<file path="config.mk">
export PLATFORM = asap7
export DESIGN_NAME = ram_port_arbiter
export DESIGN_NICKNAME = d
export VERILOG_FILES = /design/src/rtl/arb_pkg.sv /design/src/rtl/rr_priority_picker.sv /design/src/rtl/ram_port_arbiter.sv
export SDC_FILE = /design/constraint.sdc
export NUM_CORES = 1
export LEC_CHECK = 0
export ABC_AREA = 1
export CORE_AREA = 1 1 13 13.2
export CORNER = WC
export CTS_CLUSTER_DIAMETER = 25
export DETAILED_ROUTE_END_ITERATION = 6
export DIE_AREA = 0 0 14 14.2
export DONT_BUFFER_PORTS = 1
export GPL_TIMING_DRIVEN = 1
export PLACE_DENSITY_LB_ADDON = 0.1
export SYNTH_ARGS = -nofsm -noshare
export SYNTH_HDL_FRONTEND = slang
export SYNTH_SLANG_ARGS = --single-unit
</file>
<file path="constraint.sdc">
# times in ps, capacitances in fF
create_clock -name clk -period 450 [get_ports clk]
set_input_delay 90 -clock clk [delete_from_list [all_inputs] [get_ports clk]]
set_output_delay 90 -clock clk [all_outputs]
set_load 1 [all_outputs]
</file>
<file path="src/rtl/arb_pkg.sv">
// Shared types and default sizing for the RAM port arbiter.
package arb_pkg;

  typedef enum logic {
    IDLE = 1'b0,
    BUSY = 1'b1
  } arb_state_e;

  localparam int DEF_NUM_CORES = 4;
  localparam int DEF_ADDR_W    = 32;
  localparam int DEF_DATA_W    = 32;
  localparam int DEF_TIMEOUT   = 256;

  // Width of a core index; never below one bit.
  function automatic int idx_w(input int n);
    return (n > 1) ? $clog2(n) : 1;
  endfunction

endpackage

</file>
<file path="src/rtl/rr_priority_picker.sv">
// Round-robin picker: first request found searching upward from last_owner+1.
module rr_priority_picker
  import arb_pkg::*;
#(
  parameter int N = DEF_NUM_CORES,
  localparam int IW = idx_w(N)
) (
  input  logic [N-1:0]  req,
  input  logic [IW-1:0] last_owner,
  output logic [N-1:0]  winner,
  output logic          found
);

  always_comb begin
    logic [IW-1:0] idx;
    idx    = '0;
    winner = '0;
    found  = 1'b0;
    // Offset N wraps back to last_owner itself, so it is considered last.
    for (int k = 1; k <= N; k++) begin
      idx = IW'((int'(last_owner) + k) % N);
      if (!found && req[idx]) begin
        winner[idx] = 1'b1;
        found       = 1'b1;
      end
    end
  end

endmodule

</file>
<file path="src/rtl/ram_port_arbiter.sv">
// Round-robin arbiter sharing one RAM port among NUM_CORES cores.
// Define ARB_TIMEOUT_EN to revoke grants held for TIMEOUT cycles.
module ram_port_arbiter
  import arb_pkg::*;
#(
  parameter int NUM_CORES = DEF_NUM_CORES,
  parameter int ADDR_W    = DEF_ADDR_W,
  parameter int DATA_W    = DEF_DATA_W,
  parameter int TIMEOUT   = DEF_TIMEOUT
) (
  input  logic                             clk,
  input  logic                             rst_n,
  input  logic [NUM_CORES-1:0]             core_req,
  input  logic [NUM_CORES-1:0]             core_valid,
  input  logic [NUM_CORES-1:0]             core_we,
  input  logic [NUM_CORES-1:0][ADDR_W-1:0] core_addr,
  input  logic [NUM_CORES-1:0][DATA_W-1:0] core_wdata,
  output logic [NUM_CORES-1:0]             core_gnt,
  output logic [DATA_W-1:0]                core_rdata,
  output logic [NUM_CORES-1:0]             core_rvalid,
  output logic                             ram_en,
  output logic                             ram_we,
  output logic [ADDR_W-1:0]                ram_addr,
  output logic [DATA_W-1:0]                ram_wdata,
  input  logic [DATA_W-1:0]                ram_rdata,
  output logic                             timeout_err
);

  localparam int IW = idx_w(NUM_CORES);

  arb_state_e           state_q;
  logic [NUM_CORES-1:0] gnt_q;
  logic [NUM_CORES-1:0] rvalid_q;
  logic [IW-1:0]        last_owner_q;

  logic [NUM_CORES-1:0] pick_req;
  logic [NUM_CORES-1:0] pick_gnt;
  logic                 pick_found;
  logic [IW-1:0]        pick_idx;
  logic                 owner_req;
  logic                 revoke;

  assign owner_req = |(gnt_q & core_req);

  rr_priority_picker #(
    .N(NUM_CORES)
  ) u_picker (
    .req        (pick_req),
    .last_owner (last_owner_q),
    .winner     (pick_gnt),
    .found      (pick_found)
  );

  always_comb begin
    pick_idx = '0;
    for (int k = 0; k < NUM_CORES; k++) begin
      if (pick_gnt[k]) pick_idx = IW'(k);
    end
  end

`ifdef ARB_TIMEOUT_EN
  localparam int CW = $clog2(TIMEOUT + 1);

  logic [CW-1:0]        hold_q, hold_d;
  logic [NUM_CORES-1:0] blk_q, blk_d;
  logic                 timeout_err_q;

  // hold_q counts completed edges under the current grant.
  assign revoke   = (state_q == BUSY) && owner_req && (hold_q == CW'(TIMEOUT - 1));
  assign pick_req = core_req & ~blk_q & ~(gnt_q & {NUM_CORES{revoke}});

  always_comb begin
    hold_d = '0;
    if ((state_q == BUSY) && owner_req && !revoke) hold_d = hold_q + 1'b1;
    // A revoked core stays barred until it lets go of its request.
    blk_d = (blk_q | (gnt_q & {NUM_CORES{revoke}})) & core_req;
  end

  always_ff @(posedge clk or negedge rst_n) begin
    if (!rst_n) begin
      hold_q        <= '0;
      blk_q         <= '0;
      timeout_err_q <= 1'b0;
    end else begin
      hold_q        <= hold_d;
      blk_q         <= blk_d;
      timeout_err_q <= revoke;
    end
  end

  assign timeout_err = timeout_err_q;
`else
  assign revoke      = 1'b0;
  assign pick_req    = core_req;
  assign timeout_err = 1'b0;
`endif

  always_ff @(posedge clk or negedge rst_n) begin
    if (!rst_n) begin
      state_q      <= IDLE;
      gnt_q        <= '0;
      rvalid_q     <= '0;
      last_owner_q <= IW'(NUM_CORES - 1);
    end else begin
      // Read return follows the requester even if the grant moves now.
      rvalid_q <= (ram_en && !ram_we) ? gnt_q : '0;
      case (state_q)
        IDLE: begin
          if (pick_found) begin
            state_q      <= BUSY;
            gnt_q        <= pick_gnt;
            last_owner_q <= pick_idx;
          end
        end
        BUSY: begin
          if (!owner_req || revoke) begin
            if (pick_found) begin
              gnt_q        <= pick_gnt;
              last_owner_q <= pick_idx;
            end else begin
              state_q <= IDLE;
              gnt_q   <= '0;
            end
          end
        end
        default: begin
          state_q <= IDLE;
          gnt_q   <= '0;
        end
      endcase
    end
  end

  // One-hot AND-OR mux; an all-zero grant drives the RAM port to zero.
  logic [NUM_CORES-1:0]             en_terms;
  logic [NUM_CORES-1:0]             we_terms;
  logic [NUM_CORES-1:0][ADDR_W-1:0] addr_terms;
  logic [NUM_CORES-1:0][DATA_W-1:0] wdata_terms;

  for (genvar gi = 0; gi < NUM_CORES; gi++) begin : g_mux
    assign en_terms[gi]    = gnt_q[gi] & core_valid[gi];
    assign we_terms[gi]    = gnt_q[gi] & core_we[gi];
    assign addr_terms[gi]  = gnt_q[gi] ? core_addr[gi]  : '0;
    assign wdata_terms[gi] = gnt_q[gi] ? core_wdata[gi] : '0;
  end

  always_comb begin
    ram_addr  = '0;
    ram_wdata = '0;
    for (int k = 0; k < NUM_CORES; k++) begin
      ram_addr  = ram_addr  | addr_terms[k];
      ram_wdata = ram_wdata | wdata_terms[k];
    end
  end

  assign ram_en      = |en_terms;
  assign ram_we      = |we_terms;
  assign core_gnt    = gnt_q;
  assign core_rvalid = rvalid_q;
  assign core_rdata  = ram_rdata;

endmodule

</file>
==> flow_summary_export.csv, run 1 <==
group,metric,value,unit
run,max_cap_viol_count,0,
drt,drt_wl_total,1898,um
sta,setup_viol,0,
layout,fin_nets,599,
drt,detail_route.wl_per_cell,4.943,um
sta,timing.final.crit_share,0.9863,
synthesis,synth_warnings,1,
pwr,powerDensity,11440,mW/mm2
placed_design,gp_congestion,0.6238,
sta,grt_setup_unrepaired,"true",
synthesis,synth_seq_cells,11,
clock_tree,cts_tree,"built",
sta,finalHoldViolations,0,
setup_path,crit_arrival,354,ps
status,status,"finished clean",
pwr,power,0.0004623,W
layout,syn2layout_area_growth,4.369,%
synthesis,netlist.area_leader.share,0.2485,
die,rows,44,
global_route,grt.total_usage,0.1033,
setup_path,worstPathCellList,"INVx3 -> BUFx12f -> AO22x1 -> AO221x1",
setup_path,crit_path_end_kind,"output port",
layout,drive_gt1_frac,0.2264,
clock_tree,cts.path.max_buffers,2,
sta,worst_clock_skew,2.503,ps
sta,slew_headroom,0.7228,
global_route,grt_overflow,0,
drt,vias_per_cell,10.11,
sta,finalCriticalPeriod,443.8,ps
placed_design,dp_cells,365,
drt,routed-via-count,3882,
pwr,p_leak,353.8,nW
setup_path,crit_type,"reg2out",
synthesis,yosys.area.top_type,"AO221x1",
sta,fmax,2.253,GHz
die,num_io_pins,409,
clock_tree,cts.sinks,11,
drt,ant_nets,0,
global_route,grt_pass1_vias,3488,
pwr,max-vdd-ir-drop,0.001961,V
setup_path,cp_num_buf_inv,2,
synthesis,synth_cells,316,
die,dieHeight,14.20,um
sta,finalMaxSlewViolations,0,
setup_path,crit_path_start_kind,"register",
synthesis,synthTopCellsByArea,"AO221x1 25%, AO22x1 23%, BUFx2 11%",
clock_tree,htreeDepth,1,
clock_tree,numCtsBuffers,3,
synthesis,synth_area_per_cell,0.1225,um2
synthesis,ys_types,30,
synthesis,synth_area,38.72,um2
layout,fillers,625,
layout,stdcell_count,384,
global_route,grt_pass1_wl,2412,um
die,die-area,198.8,um2
drt,drc,0,
layout,diodes,0,
synthesis,ys_seq_area_frac,0.1077,
sta,worstMarginPinSlew,88.69,ps
die,core,141.8,um2
clock_tree,clk_latency,69,ps
setup_path,critPathRequiredTime,360,ps
placed_design,portBuffers,0,
clock_tree,ctsRootBufferMaster,"BUFx4",
setup_path,critical-path-top-delay-family,"compound AO/OA/AOI/OAI gates",
die,die_w,14,um
clock_tree,path_clk_slew,25,ps
setup_path,max_stage_delay,98,ps
global_route,grt_max_degree,37,
setup_path,cp_slowest_cell,"DFFASRHQNx1",
placed_design,post-dp-hpwl,1640,um
worst_hold_path,hp-class,"in2async",
die,initial_core_util,0.2731,
setup_path,path_max_fanout,24,
drt,dr.pass1.iters,4,
drt,detail_route.iter0.violations,193,
## final cells by class
cell class	count	area (um2)	share of cell area
repair inverters	1	0.04374	0.001082
repair buffers	31	3.470	0.08586
flip-flops and latches	11	4.170	0.1032
inverters	20	1.035	0.02561
clock buffers	4	0.3791	0.009380
tie cells	12	0.5249	0.01299
multi-input cells	217	28.23	0.6984
well taps	88	2.566	0.06349
## flip-flops by register name (all words and copies together), names as in the netlist
signal / flops
core_gnt: 4
core_rvalid: 4
last_owner_q: 2
state_q: 1
## power breakdown
part	internal, W	switching [W]	total [W]
Sequential	0.0000313	0.00000422	0.0000356
Clock	0.0000110	0.00000799	0.0000190
Combinational	0.000173	0.000234	0.000408
Total	0.000216	0.000246	0.000462
## cells by family after synthesis
kind of cell	Yosys count	synth area share
simple gates	60	0.1777
buf+inv	86	0.1615
compound gates	156	0.5463
flops	11	0.1077
other cells	2	0.002259
xor+xnor	1	0.004518
## what timing repair did
action                                  CTS  global route
cloned                                    0             1
endpoints found under the setup margin    8            56
hold buffers                              1             0
setup buffers                             0            13
gates resized for setup                   7             8
hold endpoints to repair                 11             0
## layout by cell type, fill, tap and decap left out, types with 4 or more instances in the layout
cell | Yosys | layout
AO22x1 | 68 | 67
AO221x1 | 66 | 66
INVx1 | 18 | 15
BUFx2 | 59 | 13
NOR2x1 | 12 | 12
NAND2x1 | 11 | 11
DFFASRHQNx1 | 11 | 11
TIEHIx1 | 1 | 11
AND2x2 | 10 | 10
BUFx6f | 1 | 10
OAI21x1 | 9 | 9
NAND3x1 | 7 | 7
NAND2x2 | 7 | 7
BUFx3 | 4 | 7
AOI21x1 | 5 | 5
AO21x1 | 4 | 4
NOR2x2 | 4 | 4
## synth_stat cells
cell type,n
NAND2x2,7
AOI21x1,5
INVx4,1
TIEHIx1,1
AO221x1,66
AND3x1,2
NAND2x1,11
BUFx12f,2
BUFx3,4
AO22x1,68
XOR2x1,1
INVx2,1
NOR2x2,4
TIELOx1,1
NAND3x2,1
NOR3x1,3
INVx1,18
AND2x4,1
DFFASRHQNx1,11
NOR2x1,12
OA21x2,1
OAI21x1,9
AOI211x1,3
AND2x2,10
BUFx2,59
BUFx6f,1
OR2x2,1
AO21x1,4
OR3x1,1
NAND3x1,7
## worst paths after layout
check | depth (start not counted) | from | slack [ps] | to
setup / recovery | 4 | core_gnt[0] | 6 | ram_wdata[11]
hold / removal | 1 | rst_n | 24 | core_gnt[1]
setup reg to reg | 10 | last_owner_q[1] | 18 | last_owner_q[1]
hold reg to reg | 2 | last_owner_q[1] | 116 | last_owner_q[1]
max in group asynchronous | 1 | rst_n | 374 | last_owner_q[1]
min in group clk | 5 | core_req[0] | 93 | core_gnt[0]
## metrics by stage
step	utilization	setup TNS (ps)	hold slack (ps)	cell area, um2	worst slack (ps)
4_1_cts	0.2749	0	24.15	38.97	0.8233
3_5_place_dp	0.2709	0	49.17	38.40	5.463
5_1_grt	0.2851	-39.23	23.78	40.42	-4.365
3_3_place_gp	0.2709	0	48.58	38.40	6.082
2_1_floorplan	-	0	47.16	39.16	7.472
6_report	0.2851	0	24.47	40.42	6.178
## per-layer routing
layer / global-route usage / wire length, um / part of all wire
M2: 0.1673 / 482 / 0.25
M3: 0.1498 / 603 / 0.32
M4: 0.1399 / 534 / 0.28
M5: 0.06537 / 271 / 0.14
M6: 0.004883 / 5 / 0.0026
M7: 0 / 0 / 0
No activity file was read; power rests on OpenSTA's default activity.
==> run 2, diff against run 1 <==
--- a/config.mk
+++ b/config.mk
@@ -12,7 +12,7 @@
 export DETAILED_ROUTE_END_ITERATION = 6
 export DIE_AREA = 0 0 14 14.2
 export DONT_BUFFER_PORTS = 1
-export GPL_TIMING_DRIVEN = 1
+export GPL_TIMING_DRIVEN = 0
 export PLACE_DENSITY_LB_ADDON = 0.1
 export SYNTH_ARGS = -nofsm -noshare
 export SYNTH_HDL_FRONTEND = slang
==> flow_summary_export.csv, run 2 (synthesis results as in run 1) <==
group,metric,value,unit
pwr,power,0.0005046,W
clock_tree,path_clk_slew,24,ps
setup_path,max_stage_delay,93,ps
layout,final_util,0.3163,
clock_tree,numCtsBuffers,3,
setup_path,ff2ff_path_depth,10,
drt,ant_nets,0,
drt,routed-via-count,4122,
worst_hold_path,hp-class,"in2async",
sta,slew_headroom,0.7427,
drt,dr.pass1.iters,4,
die,die_w,14,um
sta,worstMarginPinSlew,82.33,ps
sta,finalMaxSlewViolations,0,
run,max_cap_viol_count,0,
clock_tree,cts.path.max_buffers,2,
sta,finalCriticalPeriod,441.9,ps
drt,drc,0,
die,core,141.8,um2
sta,grt_setup_unrepaired,"true",
setup_path,crit_path_start_kind,"register",
sta,setup_viol,0,
setup_path,crit_type,"reg2out",
sta,timing.final.crit_share,0.9820,
sta,worst_clock_skew,2.207,ps
placed_design,portBuffers,0,
layout,final_common_cell,"AO22x1",
drt,detail_route.wl_per_cell,4.849,um
drt,drt_wl_total,2114,um
drt,vias_per_cell,9.454,
global_route,grt_pass1_wl,2724,um
global_route,grt_overflow,0,
pwr,p_int,0.0002413,W
global_route,grt.total_usage,0.1178,
clock_tree,clk_latency,68,ps
setup_path,path_max_fanout,10,
placed_design,gp_congestion,0.6540,
clock_tree,htreeDepth,1,
pwr,max-vdd-ir-drop,0.001679,V
pwr,powerDensity,11250,mW/mm2
setup_path,crit_path_end_kind,"output port",
sta,layout_setup_ws,8.087,ps
layout,drive_gt1_frac,0.3477,
sta,hold_slack,23.60,ps
setup_path,crit_arrival,352,ps
layout,syn2layout_area_growth,15.81,%
drt,detail_route.iter0.violations,186,
layout,fillers,695,
pwr,p_leak,426.5,nW
placed_design,post-dp-hpwl,1856,um
status,status,"finished clean",
pwr,clock_power_share,0.037,
clock_tree,ctsRootBufferMaster,"BUFx4",
die,die-area,198.8,um2
die,dieHeight,14.20,um
pwr,pwr-share-comb,0.895,
setup_path,critPathRequiredTime,360,ps
clock_tree,cts.sinks,11,
setup_path,worstPathCellList,"INVx2 -> BUFx4f -> BUFx3 -> AO221x1",
setup_path,cp_slowest_cell,"DFFASRHQNx1",
pwr,p_seq_frac,0.068,
sta,finalHoldViolations,0,
layout,fin_nets,651,
global_route,grt_max_degree,14,
die,num_io_pins,409,
die,rows,44,
pwr,p_sw_frac,0.5210,
pwr,switching_power,0.0002629,W
sta,fmax,2.263,GHz
layout,diodes,0,
clock_tree,cts_tree,"built",
global_route,grt_pass1_vias,3951,
placed_design,pre_cts_ws,-20.24,ps
die,initial_core_util,0.2731,
layout,most-common-layout-cells,"68 x AO22x1, 66 x AO221x1, 60 x BUFx2",
run 2: cell types whose count changed in the layout (fill, tap and decap cells not counted), sizes merged:
cell  delta
BUF     +53
INV      -1
run 2: what timing repair did:
item	4_1_cts	5_1_grt
hold buffers	1	0
endpoints found under the hold margin	11	0
setup endpoints to repair	62	56
pin swaps	8	9
setup buffers	8	10
gates resized for setup	30	14
run 2: area by class of cell:
type,count,area (um2),share of cell area
sequential,11,4.170,0.09298
multi-input combinational,217,28.43,0.6339
clock buffer,4,0.3791,0.008453
tap,88,2.566,0.05722
timing repair buffer,19,1.691,0.03771
tie,12,0.5249,0.01170
inverter,20,1.006,0.02243
buffer,65,6.080,0.1356
run 2: per-layer routing:
layer  routed length [um]  global-route usage
M2                    561              0.1960
M3                    710              0.1784
M4                    558              0.1508
M5                    283             0.07110
M6                      0                   0
M7                      0                   0
run 2: power by group through the flow:
| stage | Combinational (W) | Sequential [W] | Clock, W |
|---|---|---|---|
| after floorplan | 0.000334 | 0.0000366 | 0 |
| after global placement | 0.000407 | 0.0000370 | 0 |
| after detailed placement | 0.000408 | 0.0000372 | 0 |
| after CTS | 0.000431 | 0.0000350 | 0.0000185 |
| after global routing | 0.000474 | 0.0000350 | 0.0000194 |
| final | 0.000452 | 0.0000346 | 0.0000185 |
run 2: stage by stage:
step                cells  area [um2]  TNS, ps
finish                436       44.85        0
global route          436       44.85   -22.41
CTS                   426       43.42        0
detailed placement    414       41.73   -108.6
global placement      414       41.73   -103.3
floorplan             326       39.16        0
run 2: critical path, delay by kind of cell (launching register included):
family / cells / cell delay, ps
AOI/OAI and AO/OA: 1 / 68
buffers and inverters: 3 / 119
DFF: 1 / 93
run 2: worst paths after layout:
check                           startpoint  slack, ps         endpoint
setup / recovery               core_gnt[3]          8     ram_wdata[3]
hold / removal                       rst_n         24   core_rvalid[1]
setup reg to reg           last_owner_q[0]         17      core_gnt[2]
hold reg to reg                    state_q        143      core_gnt[3]
max in group asynchronous            rst_n        376  last_owner_q[1]
min in group clk               core_req[0]         90      core_gnt[0]
==> run 3, diff against run 2 <==
--- a/config.mk
+++ b/config.mk
@@ -13,7 +13,8 @@
 export DIE_AREA = 0 0 14 14.2
 export DONT_BUFFER_PORTS = 1
 export GPL_TIMING_DRIVEN = 0
-export PLACE_DENSITY_LB_ADDON = 0.1
+export PLACE_DENSITY_LB_ADDON = 0.2
+export SKIP_CTS_REPAIR_TIMING = 1
 export SYNTH_ARGS = -nofsm -noshare
 export SYNTH_HDL_FRONTEND = slang
 export SYNTH_SLANG_ARGS = --single-unit
==> flow_summary_export.csv, run 3 (synthesis results as in run 1) <==
group,metric,value,unit
layout,most-common-layout-cells,"66 x AO221x1, 65 x AO22x1, 59 x BUFx2",
global_route,grt_pass1_vias,3962,
sta,setup_viol,0,
setup_path,crit_path_end_kind,"output port",
layout,fin_nets,649,
status,status,"finished clean",
pwr,power,0.0004973,W
die,rows,44,
worst_hold_path,hp-class,"in2async",
layout,fillers,668,
placed_design,portBuffers,0,
die,initial_core_util,0.2731,
pwr,p_leak,419.9,nW
die,core,141.8,um2
pwr,max-vdd-ir-drop,0.001713,V
placed_design,dp_cells,414,
sta,finalHoldViolations,0,
die,num_io_pins,409,
die,dieHeight,14.20,um
setup_path,crit_arrival,358,ps
global_route,grt_max_degree,12,
clock_tree,cts_tree,"built",
sta,finalMaxSlewViolations,0,
drt,vias_per_cell,9.477,
placed_design,pre_cts_ws,-19.23,ps
setup_path,worstPathCellList,"INVx2 -> BUFx6f -> BUFx6f -> AO22x1 -> AO221x1",
sta,grt_setup_unrepaired,"true",
drt,drc,0,
setup_path,crit_path_start_kind,"register",
setup_path,cp_slowest_cell,"DFFASRHQNx1",
placed_design,gp_congestion,0.6502,
placed_design,postPlaceCellArea,41.73,um2
drt,wl_m2,589,um
run,max_cap_viol_count,0,
sta,finalSetupTns,0,ps
global_route,grt_overflow,0,
sta,fmax,2.234,GHz
sta,finalCriticalPeriod,447.6,ps
clock_tree,cts.path.max_buffers,2,
drt,routed-via-count,4113,
layout,final_common_cell,"AO221x1",
placed_design,post-dp-hpwl,1793,um
layout,stdcell_count,434,
setup_path,crit_path_frequent_cell,"BUFx6f",
setup_path,critPathRequiredTime,360,ps
global_route,grt.total_usage,0.1130,
layout,diodes,0,
clock_tree,numCtsBuffers,3,
drt,wl_m4,496,um
layout,stdcell_area,44.51,um2
sta,layout_setup_ws,2.444,ps
clock_tree,ctsRootBufferMaster,"BUFx4",
clock_tree,htreeDepth,1,
global_route,grt_pass1_wl,2614,um
drt,ant_nets,0,
die,die-area,198.8,um2
setup_path,crit_type,"reg2out",
layout,drive_gt1_frac,0.3526,
drt,dr_wl_m3,678,um
sta,timing.final.crit_share,0.9946,
drt,detail_route.wl_per_cell,4.712,um
clock_tree,cts.sinks,11,
sta,worst_clock_skew,2.305,ps
drt,dr.pass1.iters,6,
setup_path,path_max_fanout,10,
setup_path,max_stage_delay,87,ps
drt,detail_route.iter0.violations,182,
clock_tree,path_clk_slew,24,ps
sta,worstMarginPinSlew,83.80,ps
sta,slew_headroom,0.7381,
clock_tree,clk_latency,68,ps
die,die_w,14,um
layout,syn2layout_area_growth,14.95,%
drt,drt_wl_total,2045,um
pwr,powerDensity,11170,mW/mm2
-- run 3: metal layers --
layer	up-vias	share of wire	global-route usage
M7	-	0	0
M6	0	0	0
M5	4	0.14	0.07555
M4	244	0.24	0.1071
M3	632	0.33	0.1699
M2	1957	0.29	0.2172
M1	1276	-	-
-- run 3: final cells by class --
cell class	count	area (um2)	share of cell area
Inverter	20	0.9914	0.02227
Sequential cell	11	4.170	0.09368
Timing Repair Buffer	18	1.443	0.03243
Tie cell	12	0.5249	0.01179
Clock buffer	4	0.3791	0.008516
Tap cell	88	2.566	0.05765
Multi-Input combinational cell	217	28.47	0.6397
Buffer	64	5.963	0.1340
-- run 3: final timing paths --
path	start	slack, ps	cells past startpoint	endpoint
setup / recovery	core_gnt[0]	2	5	ram_wdata[18]
hold / removal	rst_n	23	1	core_gnt[3]
setup reg to reg	last_owner_q[0]	15	10	last_owner_q[0]
hold reg to reg	state_q	148	3	core_gnt[2]
max in group asynchronous	rst_n	377	1	last_owner_q[0]
min in group clk	core_req[0]	91	5	core_gnt[0]
-- run 3: power by group --
part | internal, W | switching [W] | total, W | leakage [nW]
Combinational | 0.000196 | 0.000247 | 0.000443 | 390
Clock | 0.0000110 | 0.00000763 | 0.0000187 | 5.89
Sequential | 0.0000313 | 0.00000426 | 0.0000356 | 23.9
-- run 3: per-stage QoR --
| step | hold slack (ps) | util |
|---|---|---|
| after floorplan | 47.16 | - |
| after global placement | 49.28 | 0.2943 |
| after detailed placement | 49.60 | 0.2943 |
| after CTS | -27.37 | 0.2970 |
| after global routing | 22.02 | 0.3140 |
| final | 23.21 | 0.3140 |
-- run 3: worst max-delay path: cells and delay by family (launching register included) --
kind | cells | cell delay, ps
DFF | 1 | 87
buffers and inverters | 3 | 97
AOI/OAI and AO/OA | 2 | 100
